File: config.mk
export PLATFORM = ihp-sg13g2
export DESIGN_NAME = nexi_uart_rx_frontend_flat
export DESIGN_NICKNAME = d
export VERILOG_FILES = /design/src/rtl/nexi_uart_pkg.sv /design/src/rtl/nexi_uart_rx_frontend_if.sv /design/src/rtl/nexi_uart_baud_tick.sv /design/src/rtl/nexi_uart_rx_frontend.sv /design/src/flat_wrapper.sv
export SDC_FILE = /design/constraint.sdc
export NUM_CORES = 1
export LEC_CHECK = 0
export ABC_AREA = 1
export BUFFER_PORTS_ARGS = -buffer_cell sg13g2_buf_1
export CORE_AREA = 35 35 156 159
export DETAILED_ROUTE_END_ITERATION = 8
export DIE_AREA = 0 0 191 194
export GPL_ROUTABILITY_DRIVEN = 0
export GPL_TIMING_DRIVEN = 0
export PLACE_DENSITY = 0.4
export SYNTH_ARGS = -nofsm -noshare
export SYNTH_HDL_FRONTEND = slang
export SYNTH_HIERARCHICAL = 1
export SYNTH_SLANG_ARGS = --single-unit
File: constraint.sdc
create_clock -name clk_i -period 0.9 [get_ports clk_i]
set_input_delay 0.18 -clock clk_i [delete_from_list [all_inputs] [get_ports clk_i]]
set_output_delay 0.18 -clock clk_i [all_outputs]
set_load 0.02 [all_outputs]
File: src/rtl/nexi_uart_pkg.sv
// nexi_uart_pkg
//   Shared definitions for the UART receive front end: the one-hot FSM state
//   encoding, oversampling constants and the 2-of-3 majority helper used when
//   NEXI_UART_RX_MAJORITY_EN is defined.
package nexi_uart_pkg;

  // Ticks per bit and the tick indices used for bit decisions.
  localparam int OVERSAMPLE = 16;
  localparam int SAMPLE_MID = 7;
  localparam int MAJ_LO     = 6;
  localparam int MAJ_HI     = 8;

  // Receiver FSM, one-hot.
  typedef enum logic [3:0] {
    ST_IDLE  = 4'b0001,
    ST_START = 4'b0010,
    ST_DATA  = 4'b0100,
    ST_STOP  = 4'b1000
  } rx_state_e;

  // 2-of-3 majority vote.
  function automatic logic maj3(input logic a, input logic b, input logic c);
    return (a & b) | (a & c) | (b & c);
  endfunction

endpackage

File: src/rtl/nexi_uart_rx_frontend_if.sv
// nexi_uart_rx_frontend_if
//   Byte handshake between the UART receive front end (master) and the
//   register block RX FSM (slave).
//   data       : received character, valid while data_ready
//   data_ready : level, byte available
//   frame_err  : stop bit was sampled low for the presented byte
//   overrun    : a completed byte was dropped
//   read_ack   : level acknowledge from the consumer
interface nexi_uart_rx_frontend_if #(
  parameter int DATA_WIDTH = 8
) ();

  logic [DATA_WIDTH-1:0] data;
  logic                  data_ready;
  logic                  frame_err;
  logic                  overrun;
  logic                  read_ack;

  modport master (
    output data,
    output data_ready,
    output frame_err,
    output overrun,
    input  read_ack
  );

  modport slave (
    input  data,
    input  data_ready,
    input  frame_err,
    input  overrun,
    output read_ack
  );

endinterface

File: src/rtl/nexi_uart_baud_tick.sv
// nexi_uart_baud_tick
//   Divides clk_i by CLK_DIV to produce the 16x oversampling tick.
//   Ports:
//     clk_i : clock
//     rst_i : synchronous reset, active high
//     clr   : restart the divider at 0 (start-bit alignment)
//     tick  : high while the divider sits at CLK_DIV-1 (one cycle per period)
module nexi_uart_baud_tick #(
  parameter int CLK_DIV = 27
) (
  input  logic clk_i,
  input  logic rst_i,
  input  logic clr,
  output logic tick
);

  localparam int              DIV_W    = (CLK_DIV > 2) ? $clog2(CLK_DIV) : 1;
  localparam logic [DIV_W-1:0] DIV_LAST = DIV_W'(CLK_DIV - 1);

  logic [DIV_W-1:0] div_r;
  logic [DIV_W-1:0] div_nxt_s;

  // Next divider value: clear on request, wrap at CLK_DIV-1.
  always_comb begin
    div_nxt_s = div_r;
    if (clr) begin
      div_nxt_s = {DIV_W{1'b0}};
    end else if (div_r == DIV_LAST) begin
      div_nxt_s = {DIV_W{1'b0}};
    end else begin
      div_nxt_s = div_r + DIV_W'(1);
    end
  end

  // Divider state; tick is registered from the next value so it always
  // equals (div_r == CLK_DIV-1) without a combinational output path.
  always_ff @(posedge clk_i) begin
    if (rst_i) begin
      div_r <= {DIV_W{1'b0}};
      tick  <= 1'b0;
    end else begin
      div_r <= div_nxt_s;
      tick  <= (div_nxt_s == DIV_LAST);
    end
  end

endmodule

File: src/rtl/nexi_uart_rx_frontend.sv
// nexi_uart_rx_frontend
//   UART 8N1 receive front end: 2-flop synchroniser on rx_pin, 16x
//   oversampling tick, start/data/stop deframing and a level data_ready /
//   read_ack handshake towards the 16550-style register block.
//   Ports:
//     clk_i  : single clock
//     rst_i  : synchronous reset, active high (aborts any frame in flight)
//     rx_pin : asynchronous serial input, idle high
//     rx_bus : nexi_uart_rx_frontend_if.master (data, data_ready,
//              frame_err, overrun out; read_ack in)
//   Build option:
//     NEXI_UART_RX_MAJORITY_EN : decide each bit by a 2-of-3 vote of the
//     samples at scnt 6/7/8 (decision on scnt 8). Undefined: single sample
//     at scnt 7.
module nexi_uart_rx_frontend
  import nexi_uart_pkg::*;
#(
  parameter int CLK_DIV    = 27,
  parameter int DATA_WIDTH = 8
) (
  input  logic                           clk_i,
  input  logic                           rst_i,
  input  logic                           rx_pin,
  nexi_uart_rx_frontend_if.master        rx_bus
);

  localparam int               IDX_W    = (DATA_WIDTH > 2) ? $clog2(DATA_WIDTH) : 1;
  localparam logic [IDX_W-1:0] IDX_LAST = IDX_W'(DATA_WIDTH - 1);

`ifdef NEXI_UART_RX_MAJORITY_EN
  localparam logic [3:0] DECIDE_CNT = 4'(MAJ_HI);
`else
  localparam logic [3:0] DECIDE_CNT = 4'(SAMPLE_MID);
`endif

  logic                  rx_meta_r;
  logic                  rx_sync_r;
  rx_state_e             state_r;
  logic                  armed_r;
  logic [3:0]            scnt_r;
  logic [IDX_W-1:0]      idx_r;
  logic [DATA_WIDTH-1:0] shift_r;
  logic [DATA_WIDTH-1:0] data_r;
  logic                  data_ready_r;
  logic                  frame_err_r;
  logic                  overrun_r;

  logic                  tick_s;
  logic                  start_s;
  logic                  decide_s;
  logic                  bit_s;

  // Two-flop synchroniser; both stages reset to the idle (high) level.
  always_ff @(posedge clk_i) begin
    if (rst_i) begin
      rx_meta_r <= 1'b1;
      rx_sync_r <= 1'b1;
    end else begin
      rx_meta_r <= rx_pin;
      rx_sync_r <= rx_meta_r;
    end
  end

  // Start recognition: only an armed receiver accepts a falling line, so a
  // held-low line produces a single frame.
  always_comb begin
    start_s = 1'b0;
    if ((state_r == ST_IDLE) && armed_r && !rx_sync_r) begin
      start_s = 1'b1;
    end else begin
      start_s = 1'b0;
    end
  end

  nexi_uart_baud_tick #(
    .CLK_DIV (CLK_DIV)
  ) u_baud_tick (
    .clk_i (clk_i),
    .rst_i (rst_i),
    .clr   (start_s),
    .tick  (tick_s)
  );

`ifdef NEXI_UART_RX_MAJORITY_EN
  logic [1:0] maj_smp_r;

  // Capture the scnt 6 and 7 samples; the scnt 8 sample is taken live.
  always_ff @(posedge clk_i) begin
    if (rst_i) begin
      maj_smp_r <= 2'b11;
    end else if (tick_s && (scnt_r == 4'(MAJ_LO))) begin
      maj_smp_r[0] <= rx_sync_r;
    end else if (tick_s && (scnt_r == 4'(SAMPLE_MID))) begin
      maj_smp_r[1] <= rx_sync_r;
    end else begin
      maj_smp_r <= maj_smp_r;
    end
  end

  // Bit value is the vote of the three samples around mid-bit.
  always_comb begin
    bit_s = maj3(maj_smp_r[0], maj_smp_r[1], rx_sync_r);
  end
`else
  // Bit value is the single mid-bit sample.
  always_comb begin
    bit_s = rx_sync_r;
  end
`endif

  // Decision strobe: the tick on which the current bit is resolved.
  always_comb begin
    decide_s = 1'b0;
    if (tick_s && (scnt_r == DECIDE_CNT)) begin
      decide_s = 1'b1;
    end else begin
      decide_s = 1'b0;
    end
  end

  // Deframing FSM with registered handshake outputs.
  always_ff @(posedge clk_i) begin
    if (rst_i) begin
      state_r      <= ST_IDLE;
      armed_r      <= 1'b0;
      scnt_r       <= 4'd0;
      idx_r        <= {IDX_W{1'b0}};
      shift_r      <= {DATA_WIDTH{1'b0}};
      data_r       <= {DATA_WIDTH{1'b0}};
      data_ready_r <= 1'b0;
      frame_err_r  <= 1'b0;
      overrun_r    <= 1'b0;
    end else begin
      // scnt free-runs on ticks and wraps 15->0; the start branch realigns it.
      if (tick_s) begin
        scnt_r <= scnt_r + 4'd1;
      end

      // Consumer acknowledge clears data_ready one cycle later.
      if (data_ready_r && rx_bus.read_ack) begin
        data_ready_r <= 1'b0;
      end

      case (state_r)
        ST_IDLE: begin
          if (rx_sync_r) begin
            armed_r <= 1'b1;
          end else if (start_s) begin
            armed_r <= 1'b0;
            state_r <= ST_START;
            scnt_r  <= 4'd0;
            idx_r   <= {IDX_W{1'b0}};
          end
        end

        ST_START: begin
          if (decide_s) begin
            // A high line at mid start bit is a glitch, not a start.
            state_r <= bit_s ? ST_IDLE : ST_DATA;
          end
        end

        ST_DATA: begin
          if (decide_s) begin
            shift_r[idx_r] <= bit_s;
            if (idx_r == IDX_LAST) begin
              state_r <= ST_STOP;
            end else begin
              idx_r <= idx_r + IDX_W'(1);
            end
          end
        end

        ST_STOP: begin
          if (decide_s) begin
            // A pending byte or an ack still high means the new byte cannot
            // be presented this cycle: drop it and flag overrun.
            if (!data_ready_r && !rx_bus.read_ack) begin
              data_r       <= shift_r;
              frame_err_r  <= ~bit_s;
              data_ready_r <= 1'b1;
              overrun_r    <= 1'b0;
            end else begin
              overrun_r    <= 1'b1;
            end
            state_r <= ST_IDLE;
          end
        end

        default: begin
          state_r <= ST_IDLE;
        end
      endcase
    end
  end

  assign rx_bus.data       = data_r;
  assign rx_bus.data_ready = data_ready_r;
  assign rx_bus.frame_err  = frame_err_r;
  assign rx_bus.overrun    = overrun_r;

endmodule
File: src/flat_wrapper.sv
// flat-port wrapper written by rule: the top's interface ports become plain ports
module nexi_uart_rx_frontend_flat import nexi_uart_pkg::*;
#(
  parameter int CLK_DIV    = 27,
  parameter int DATA_WIDTH = 8
)
  (clk_i, rst_i, rx_pin, rx_bus_data, rx_bus_data_ready, rx_bus_frame_err, rx_bus_overrun, rx_bus_read_ack);
  nexi_uart_rx_frontend_if #(.DATA_WIDTH(DATA_WIDTH)) rx_bus_i ();
  input  logic clk_i;
  input  logic rst_i;
  input  logic rx_pin;
  output wire logic [$bits(rx_bus_i.data)-1:0] rx_bus_data;
  output wire logic [$bits(rx_bus_i.data_ready)-1:0] rx_bus_data_ready;
  output wire logic [$bits(rx_bus_i.frame_err)-1:0] rx_bus_frame_err;
  output wire logic [$bits(rx_bus_i.overrun)-1:0] rx_bus_overrun;
  input wire logic [$bits(rx_bus_i.read_ack)-1:0] rx_bus_read_ack;
  assign rx_bus_data = rx_bus_i.data;
  assign rx_bus_data_ready = rx_bus_i.data_ready;
  assign rx_bus_frame_err = rx_bus_i.frame_err;
  assign rx_bus_overrun = rx_bus_i.overrun;
  assign rx_bus_i.read_ack = rx_bus_read_ack;
  nexi_uart_rx_frontend #(.CLK_DIV(CLK_DIV), .DATA_WIDTH(DATA_WIDTH)) u_core (.clk_i(clk_i), .rst_i(rst_i), .rx_pin(rx_pin), .rx_bus(rx_bus_i));
endmodule
==> results of run 1 <==
power by group through the flow:
stage | Combinational [mW] | Sequential (mW) | Clock, mW
CTS | 0.978 | 2.60 | 0.918
detailed placement | 0.819 | 2.63 | 0
finish | 1.20 | 2.61 | 0.869
floorplan | 0.673 | 2.61 | 0
global route | 1.30 | 2.61 | 0.987
global placement | 0.832 | 2.63 | 0
layout make-up:
type                            instances  area (um2)  area share [%]
Multi-Input combinational cell        165        1553           33.53
Buffer                                  6       76.20           1.645
Timing Repair Buffer                   44       466.3           10.07
Tie cell                               39       283.0           6.110
Inverter                               26       152.4           3.290
Sequential cell                        39        1921           41.48
Clock buffer                           15       174.2           3.760
Clock inverter                          1       5.443          0.1175
cells in the final DEF (no fill, tap or decap), types with 12 or more instances in the layout:
cell / netlist / routed
nand3_1: 20 / 20
tiehi: 2 / 39
buf_4: 2 / 12
nand2_1: 36 / 31
dfrbpq_1: 39 / 33
inv_1: 23 / 21
nand2_2: 7 / 12
nor2_2: 7 / 15
nor2_1: 42 / 34
buf_1: 3 / 42
synthesized netlist by cell type, drive strengths merged:
cell type,n,area share (%)
a21oi,15,4.1
dfrbpq,39,54
buf,6,1.7
tiehi,2,0.41
nor2b,9,2.4
nand4,1,0.31
nand2,43,9.5
xnor2,1,0.41
inv,26,4.1
o21ai,4,1.0
nor2,49,11
nor3,18,5.0
nand3,20,5.1
nand2b,5,1.4
stage by stage:
step | setup WS [ns] | util, %
floorplan | -0.05162 | -
global placement | -0.2672 | 26.96
detailed placement | -0.3868 | 27.16
CTS | -0.2122 | 30.26
global route | -0.2852 | 31.66
finish | -0.1976 | 31.66
state kept, by name (all words and copies together) (netlist names):
name	flops
u_core/armed_r	1
u_core/u_baud_tick/tick	1
u_core/idx_r	3
u_core/u_baud_tick/div_r	5
u_core/rx_meta_r	1
u_core/state_r	4
u_core/rx_bus.data_ready	1
u_core/rx_bus.overrun	1
u_core/rx_bus.frame_err	1
u_core/bit_s	1
u_core/rx_bus.data	8
u_core/shift_r	8
u_core/scnt_r	4
metal layers:
metal | up-vias | share of wire, % | GRT usage, %
Metal1 | 937 | - | -
Metal2 | 653 | 56 | 6.055
Metal3 | 10 | 43 | 4.054
Metal4 | 0 | 0.82 | 0
Metal5 | - | 0 | 0
logic make-up after synthesis:
logic type / Yosys count / synth area share [%]
compound gates: 19 / 5.156
xor+xnor: 1 / 0.4084
other cells: 2 / 0.4084
flops: 39 / 53.75
simple gates: 145 / 34.46
buf+inv: 32 / 5.819
path summary, 6_finish.rpt:
check / start / end / slack, ns
min reg2reg: u_core/rx_meta_r$_SDFF_PP1_ / u_core/bit_s$_SDFF_PP1_ / 0.27
max reg2reg: u_core/u_baud_tick/tick$_SDFF_PP0_ / u_core/state_r[2]$_SDFFE_PP0P_ / -0.20
max: u_core/u_baud_tick/tick$_SDFF_PP0_ / u_core/state_r[2]$_SDFFE_PP0P_ / -0.20
min: rx_bus_read_ack / u_core/rx_bus.data_ready$_SDFF_PP0_ / 0.1
critical path, stage by stage (launching register included):
cell	delay (ns)
dfrbpq_1	0.19
nand2_2	0.06
nor2b_2	0.06
nand3_1	0.08
buf_4	0.10
buf_8	0.08
a21oi_2	0.15
nand2_2	0.12
nand2b_1	0.06
nor2b_1	0.09
what timing repair did:
action / in CTS / in global routing
setup buffers: 22 / 5
setup endpoints to repair: 38 / 37
pin swaps: 19 / 13
gates resized for setup: 24 / 23
==> out/results.ini, run 1 <==
[yosys]
synthCells = 238
ys_ff_latch = 39
ys_seq_area_share_pct = 53.75
ys_warn_count = 5
syn_area_um2 = 3554
postSynthAreaPerCell_um2 = 14.93
synth_cell_types = 23

[final_layout]
diodes = 0
nets = 334
final.fill_count = 1041
drive_gt1_share_pct = 24.18
postLayoutCellArea_um2 = 4632
area_growth_pct = 30.32
stdcell_count = 335

[timing]
drv_fanout = 0
setup_viol = 35
skew_ns = 0.006907
post-route-period-util_pct = 122.0
max_freq_mhz = 911.1
drv_slew = 0
fin_crit_ns = 1.098
fin_hold_ws_ns = 0.09771
hold_viol_final = 0
worst_slew_pin_slew_ns = 0.1879
fin_tns_setup_ns = -4.009
rsz0062_at_grt = yes
worst_slack_ns = -0.1976
slew_headroom_pct = 92.51

[clock_tree]
path_clk_slew_ns = 0.05
cts_max_level = 3
cts_buffer_depth = 2
cts_tree = built
clk_latency_ns = 0.23
hold_buffers = 0
root_buffer = buf_4
clock_sinks = 39
cts_made_buffers = 9

[worst_setup_path]
worst_ep_arrival_time_ns = 1.21
end_kind = flop
worstPathRequired_ns = 1.01
start_kind = flop
rr_worst_depth = 9
cp_max_fo = 7
path_class = reg -> reg

[detailed_routing]
metal4_length_um = 52
drcViolationCount = 0
routed_via_density = 4.776
initialDrtViolationCount = 55
wirelength_metal2_mm = 3.555
wire_per_inst_um = 19.04
first_pass_iters = 5
route.metal3.wl_mm = 2.773
vias = 1600
drt_wl_total_mm = 6.380
route.antenna.remaining_nets = 0

[power_and_ir_drop]
p_clk_share_pct = 18.6
p_switching_mw = 1.097
powerDensity_nw_per_um2 = 1009
internal-power_mw = 3.578
combinationalPowerShare_pct = 25.7
power_leakage_nw = 629.8
power.total_mw = 4.676
ir_worst_vdd_mv = 16.29
seqPwrFrac_pct = 55.8
swShare_pct = 23.47

[placed_design]
place_area_um2 = 3974
portBuffers = 14
placed_cells = 293
hpwl_mm = 4.608

[floorplanning]
fp.coreArea_um2 = 14630
io_pins = 15
rows = 32
die_w_um = 191
n_tap_cell = 0
initial_core_util_pct = 24.29
die_area_um2 = 37050
fp.dieH_um = 194

[global_route]
grt_pass1_vias = 1682
antenna_found_initial = 0
grt_overflow = 0
track_usage_pct = 2.472
grt_pass1_wl_mm = 10.25
grt_max_degree = 9

[hold_path]
holdPathStages = 2
holdCritPathClass = in -> reg

[status]
status = finished with violations
violations = setup timing

[job]
maxCapViolCount = 0

Note: power is estimated with default switching activity, not from simulation.
==> run 2, diff against run 1 <==
Settings changed: PLACE_DENSITY 0.4 to unset.
==> out/results.ini, run 2 (same netlist as run 1, synthesis figures left out) <==
[status]
status = finished with violations
violations = setup timing

[detailed_routing]
first_pass_iters = 4
wire_per_inst_um = 19.29
routed_via_density = 5.140
vias = 1727
drt_wl_total_mm = 6.483
route.antenna.remaining_nets = 0
initialDrtViolationCount = 61
drcViolationCount = 0
route.metal3.wl_mm = 2.592
wirelength_metal2_mm = 3.705
metal4_length_um = 185

[worst_setup_path]
cp_max_fo = 7
worst_ep_arrival_time_ns = 1.21
worstPathRequired_ns = 1.01
path_class = reg -> reg
end_kind = flop
start_kind = flop

[final_layout]
nets = 335
final_cell_mix = buf_1 (43), tiehi (39), dfrbpq_1 (32)
final_common_cell = buf_1
regArea_um2 = 1923
area_growth_pct = 30.07
utilization_pct = 31.60
drive_gt1_share_pct = 25.60
multi_input_area_um2 = 1553
diodes = 0
final.fill_count = 999

[global_route]
grt_use_metal2_pct = 6.294
grtUsagemetal3_pct = 3.691
grt_max_degree = 9
grt_overflow = 0
grt_pass1_wl_mm = 9.957
antenna_found_initial = 0
busiest_layer = Metal2
track_usage_pct = 2.423
grtUsagemetal4_pct = 0
grt_pass1_vias = 1633

[timing]
max_freq_mhz = 910.0
worst_slack_ns = -0.1989
post-route-period-util_pct = 122.1
fin_hold_ws_ns = 0.07931
skew_ns = 0.007596
slew_headroom_pct = 90.95
setup_viol = 28
hold_viol_final = 0
drv_slew = 0
worst_slew_pin_slew_ns = 0.2268
fin_crit_ns = 1.099
drv_fanout = 0
rsz0062_at_grt = yes
fin_tns_setup_ns = -3.697

[floorplanning]
n_tap_cell = 0
fp.coreArea_um2 = 14630
die_w_um = 191
fp.dieH_um = 194
rows = 32
initial_core_util_pct = 24.29
io_pins = 15
die_area_um2 = 37050

[clock_tree]
hold_buffers = 0
root_buffer = buf_4
clock_sinks = 39
cts_buffer_depth = 2
cts_tree = built
cts_max_level = 3
cts_made_buffers = 9
clk_latency_ns = 0.23
path_clk_slew_ns = 0.05

[power_and_ir_drop]
powerDensity_nw_per_um2 = 979.2
p_clk_share_pct = 19.1
power.total_mw = 4.527
p_switching_mw = 1.082
combinationalPowerShare_pct = 23.2
seqPwrFrac_pct = 57.7
power_leakage_nw = 638.8
internal-power_mw = 3.445
ir_worst_vdd_mv = 17.95
swShare_pct = 23.89

[hold_path]
holdCritPathClass = in -> reg

[job]
maxCapViolCount = 0

[placed_design]
portBuffers = 14
hpwl_mm = 4.490

==> run 2: final timing paths <==
path | end | slack (ns) | cells past startpoint | startpoint
worst max-delay path | u_core/state_r[1]$_SDFFE_PP0P_ | -0.20 | 9 | u_core/u_baud_tick/tick$_SDFF_PP0_
worst min-delay path | u_core/rx_bus.data_ready$_SDFF_PP0_ | 0.08 | 2 | rx_bus_read_ack
worst max register to register | u_core/state_r[1]$_SDFFE_PP0P_ | -0.20 | 9 | u_core/u_baud_tick/tick$_SDFF_PP0_
worst min register to register | u_core/bit_s$_SDFF_PP1_ | 0.27 | 1 | u_core/rx_meta_r$_SDFF_PP1_
==> run 2: metrics by stage <==
stage / setup slack, ns / std cells / instance area [um2]
3_5_place_dp: -0.3722 / 293 / 3974
6_report: -0.1989 / 336 / 4623
4_1_cts: -0.1838 / 326 / 4476
3_3_place_gp: -0.2021 / 289 / 3945
5_1_grt: -0.2824 / 336 / 4623
2_1_floorplan: -0.05162 / 275 / 3843
==> run 2: power groups by stage <==
stage	logic (mW)	registers, mW	clock network [mW]
after floorplan	0.673	2.61	0
after global placement	0.776	2.62	0
after detailed placement	0.805	2.63	0
after CTS	0.877	2.60	0.892
after global routing	1.16	2.62	0.975
final	1.05	2.61	0.863
==> run 2: what timing repair did <==
| item | CTS | global route |
|---|---|---|
| pin swaps | 14 | 17 |
| gates resized for setup | 30 | 18 |
| setup buffers | 19 | 11 |
| endpoints found under the setup margin | 35 | 38 |
==> run 2: layout make-up <==
class,count,share of cell area (%)
multi-input cells,165,33.59
inverters,26,3.414
plain buffers,6,1.609
repair buffers,45,9.772
tie cells,39,6.122
clock inverters,1,0.1177
flip-flops and latches,39,41.60
clock buffers,15,3.768
==> run 2: metal layers <==
layer,part of all wire [%],vias up
Metal5,0,-
Metal2,57,754
Metal4,2.9,0
Metal1,-,937
Metal3,40,36
==> run 2: worst max-delay path: stages (launching register included) <==
cell      delay [ns]
dfrbpq_2        0.19
nand2_2         0.06
nor2b_2         0.06
nand3_1         0.07
buf_4           0.10
buf_4           0.08
a21oi_2         0.14
nand2_2         0.11
nand2_1         0.06
nor2b_2         0.10
==> run 3, diff against run 2 <==
Settings changed: CORE_AREA 35 35 156 159 to 35 35 154 157, DIE_AREA 0 0 191 194 to 0 0 189 192, SYNTH_HIERARCHICAL 1 to unset.
==> out/results.ini, run 3 <==
[status]
status = finished with violations
violations = setup timing

[timing]
setup_viol = 35
max_freq_mhz = 919.3
drv_fanout = 0
worst_slack_ns = -0.1878
fin_crit_ns = 1.088
post-route-period-util_pct = 120.9
rsz0062_at_grt = yes
worst_slew_pin_slew_ns = 0.2734
slew_headroom_pct = 89.10
drv_slew = 0
skew_ns = 0.004538
hold_viol_final = 0

[clock_tree]
path_clk_slew_ns = 0.04
root_buffer = buf_4
cts_made_buffers = 9
hold_buffers = 0
cts_buffer_depth = 2
clock_sinks = 39
clk_latency_ns = 0.23
cts_max_level = 3
cts_tree = built

[power_and_ir_drop]
ir_worst_vdd_mv = 11.00
powerDensity_nw_per_um2 = 807.3
power_leakage_nw = 594.8

[worst_setup_path]
endpoint = u_core.rx_bus.data[4]$_SDFFE_PP0P_
start_kind = flop
rrSetupSlack_ns = -0.19
r2r-end = u_core.rx_bus.data[4]$_SDFFE_PP0P_
startpoint = u_core.scnt_r[0]$_SDFF_PP0_
crit_path_cell_trace = nand2_2, nor2b_2, nand3_1, buf_2, nor2_2, nand2_2, buf_8, inv_8, buf_16, nor2_2, nor3_2
path_class = reg -> reg
cp_max_fo = 8
crit_cells = 11
critPathBufInv = 4
r2r_start = u_core.scnt_r[0]$_SDFF_PP0_
crit_family = simple AND/OR/NAND/NOR gates
critical-path-max-stage-delay_ns = 0.20
end_kind = flop
rr_worst_depth = 11
slowest_stage = dfrbpq_2
worst_ep_arrival_time_ns = 1.19
worstPathRequired_ns = 1.00

[yosys]
ys_ff_latch = 39
syn_area_um2 = 3460
ys_top_cells_by_count = nor2_1 (43), dfrbpq_1 (39), nand2_1 (33)
synthCells = 215
synth_top_area_share_pct = 55.22
yosysMostFrequentCell = nor2_1
ys_seq_area_share_pct = 55.22
synth_area_leaders = dfrbpq_1 (55%), nor2_1 (9.0%), nand2_1 (6.9%), nor3_2 (4.7%), nand3_1 (3.7%)
synth_cell_types = 23
synth_top_area_cell = dfrbpq_1
postSynthAreaPerCell_um2 = 16.09
synth_top_flop_cell = dfrbpq_1
ys_warn_count = 1

[detailed_routing]
metal4_length_um = 130
route.antenna.remaining_nets = 0
vias = 1610
wirelength_metal2_mm = 3.615
drcViolationCount = 0
routed_via_density = 4.969
top_layer = Metal5
initialDrtViolationCount = 49
route.metal3.wl_mm = 2.540
first_pass_iters = 5
drt_wl_total_mm = 6.302
wire_per_inst_um = 19.45

[final_layout]
utilization_pct = 34.22
drive_gt1_share_pct = 30.56
diodes = 0
final_common_cell = buf_1
final.fill_count = 899
final_cell_mix = buf_1 (50), tiehi (39), dfrbpq_1 (33)
nets = 323
area_growth_pct = 37.39

[placed_design]
pre_cts_slack_ns = -0.6582
portBuffers = 13
hpwl_mm = 4.319

[floorplanning]
io_pins = 15
die_w_um = 189
initial_core_util_pct = 24.91
n_tap_cell = 0
die_area_um2 = 36290
fp.dieH_um = 192
rows = 31
fp.coreArea_um2 = 13890

[global_route]
grt_max_degree = 9
grt_overflow = 0
track_usage_pct = 2.465
grt_pass1_wl_mm = 10.21
grt_pass1_vias = 1682
antenna_found_initial = 0

[hold_path]
holdCritPathClass = in -> reg

[job]
maxCapViolCount = 0

[run 3: how the worst min path moves through the flow]
stage / cells past startpoint / endpoint / start / slack (ns)
2_1_floorplan: 1 / u_core.rx_bus.data_ready$_SDFF_PP0_ / rx_bus_read_ack / 0.24
5_1_grt: 2 / u_core.rx_meta_r$_SDFF_PP1_ / rx_pin / 0.08
3_5_place_dp: 1 / u_core.bit_s$_SDFF_PP1_ / u_core.rx_meta_r$_SDFF_PP1_ / 0.26
4_1_cts: 2 / u_core.rx_bus.data_ready$_SDFF_PP0_ / rx_bus_read_ack / 0.08
3_3_place_gp: 1 / u_core.bit_s$_SDFF_PP1_ / u_core.rx_meta_r$_SDFF_PP1_ / 0.25
6_report: 2 / u_core.rx_bus.data_ready$_SDFF_PP0_ / rx_bus_read_ack / 0.1
[run 3: what timing repair did]
| item | in CTS | in global routing |
|---|---|---|
| endpoints found under the setup margin | 36 | 36 |
| resized for setup | 47 | 23 |
| setup buffers | 38 | 9 |
| hold endpoints to repair | 0 | 0 |
| pin swaps | 11 | 13 |
| cloned | 0 | 0 |
[run 3: metal layers]
metal / vias to the layer above / global-route usage, %
Metal1: 910 / -
Metal2: 674 / 6.269
Metal4: 2 / 0
Metal5: - / 0
Metal3: 24 / 3.846
[run 3: stage by stage]
| step | total power [mW] | instances | TNS, ns | cell area [um2] | hold slack (ns) |
|---|---|---|---|---|---|
| after floorplan | 2.761 | 253 | -2.663 | 3765 | 0.2387 |
| after global placement | 2.818 | 266 | -8.856 | 3859 | 0.2547 |
| after detailed placement | 2.837 | 273 | -11.45 | 3910 | 0.2573 |
| after CTS | 3.792 | 317 | -3.801 | 4578 | 0.08181 |
| after global routing | 3.977 | 324 | -7.168 | 4754 | 0.08339 |
| final | 3.838 | 324 | -4.296 | 4754 | 0.09799 |
[run 3: worst reg2reg max path: stages, from the launching register on]
cell	delay, ns
dfrbpq_2	0.20
nand2_2	0.06
nor2b_2	0.06
nand3_1	0.10
buf_2	0.11
nor2_2	0.07
nand2_2	0.08
buf_8	0.10
inv_8	0.03
buf_16	0.07
nor2_2	0.03
nor3_2	0.07
[run 3: cell families (layout without fill, tap and decap cells)]
group	Yosys count	in the layout	share of synthesized area, %
flops	39	39	55.22
xor+xnor	4	4	1.678
other cells	1	39	0.2098
compound gates	16	16	4.195
simple gates	136	136	35.13
buf+inv	19	90	3.566
[run 3: report_power, final]
group / internal [mW] / switching (mW)
clock network: 0.445 / 0.416
registers: 2.44 / 0.0433
logic: 0.218 / 0.277
total: 3.10 / 0.736
[run 3: cell type report]
class	count	area, um2	share of cell area (%)
tie cells	39	283.0	5.954
clock buffers	15	174.2	3.664
flip-flops and latches	39	1921	40.42
clock inverters	1	5.443	0.1145
multi-input cells	156	1615	33.97
repair buffers	55	618.7	13.02
inverters	16	114.3	2.405
plain buffers	3	21.77	0.4580
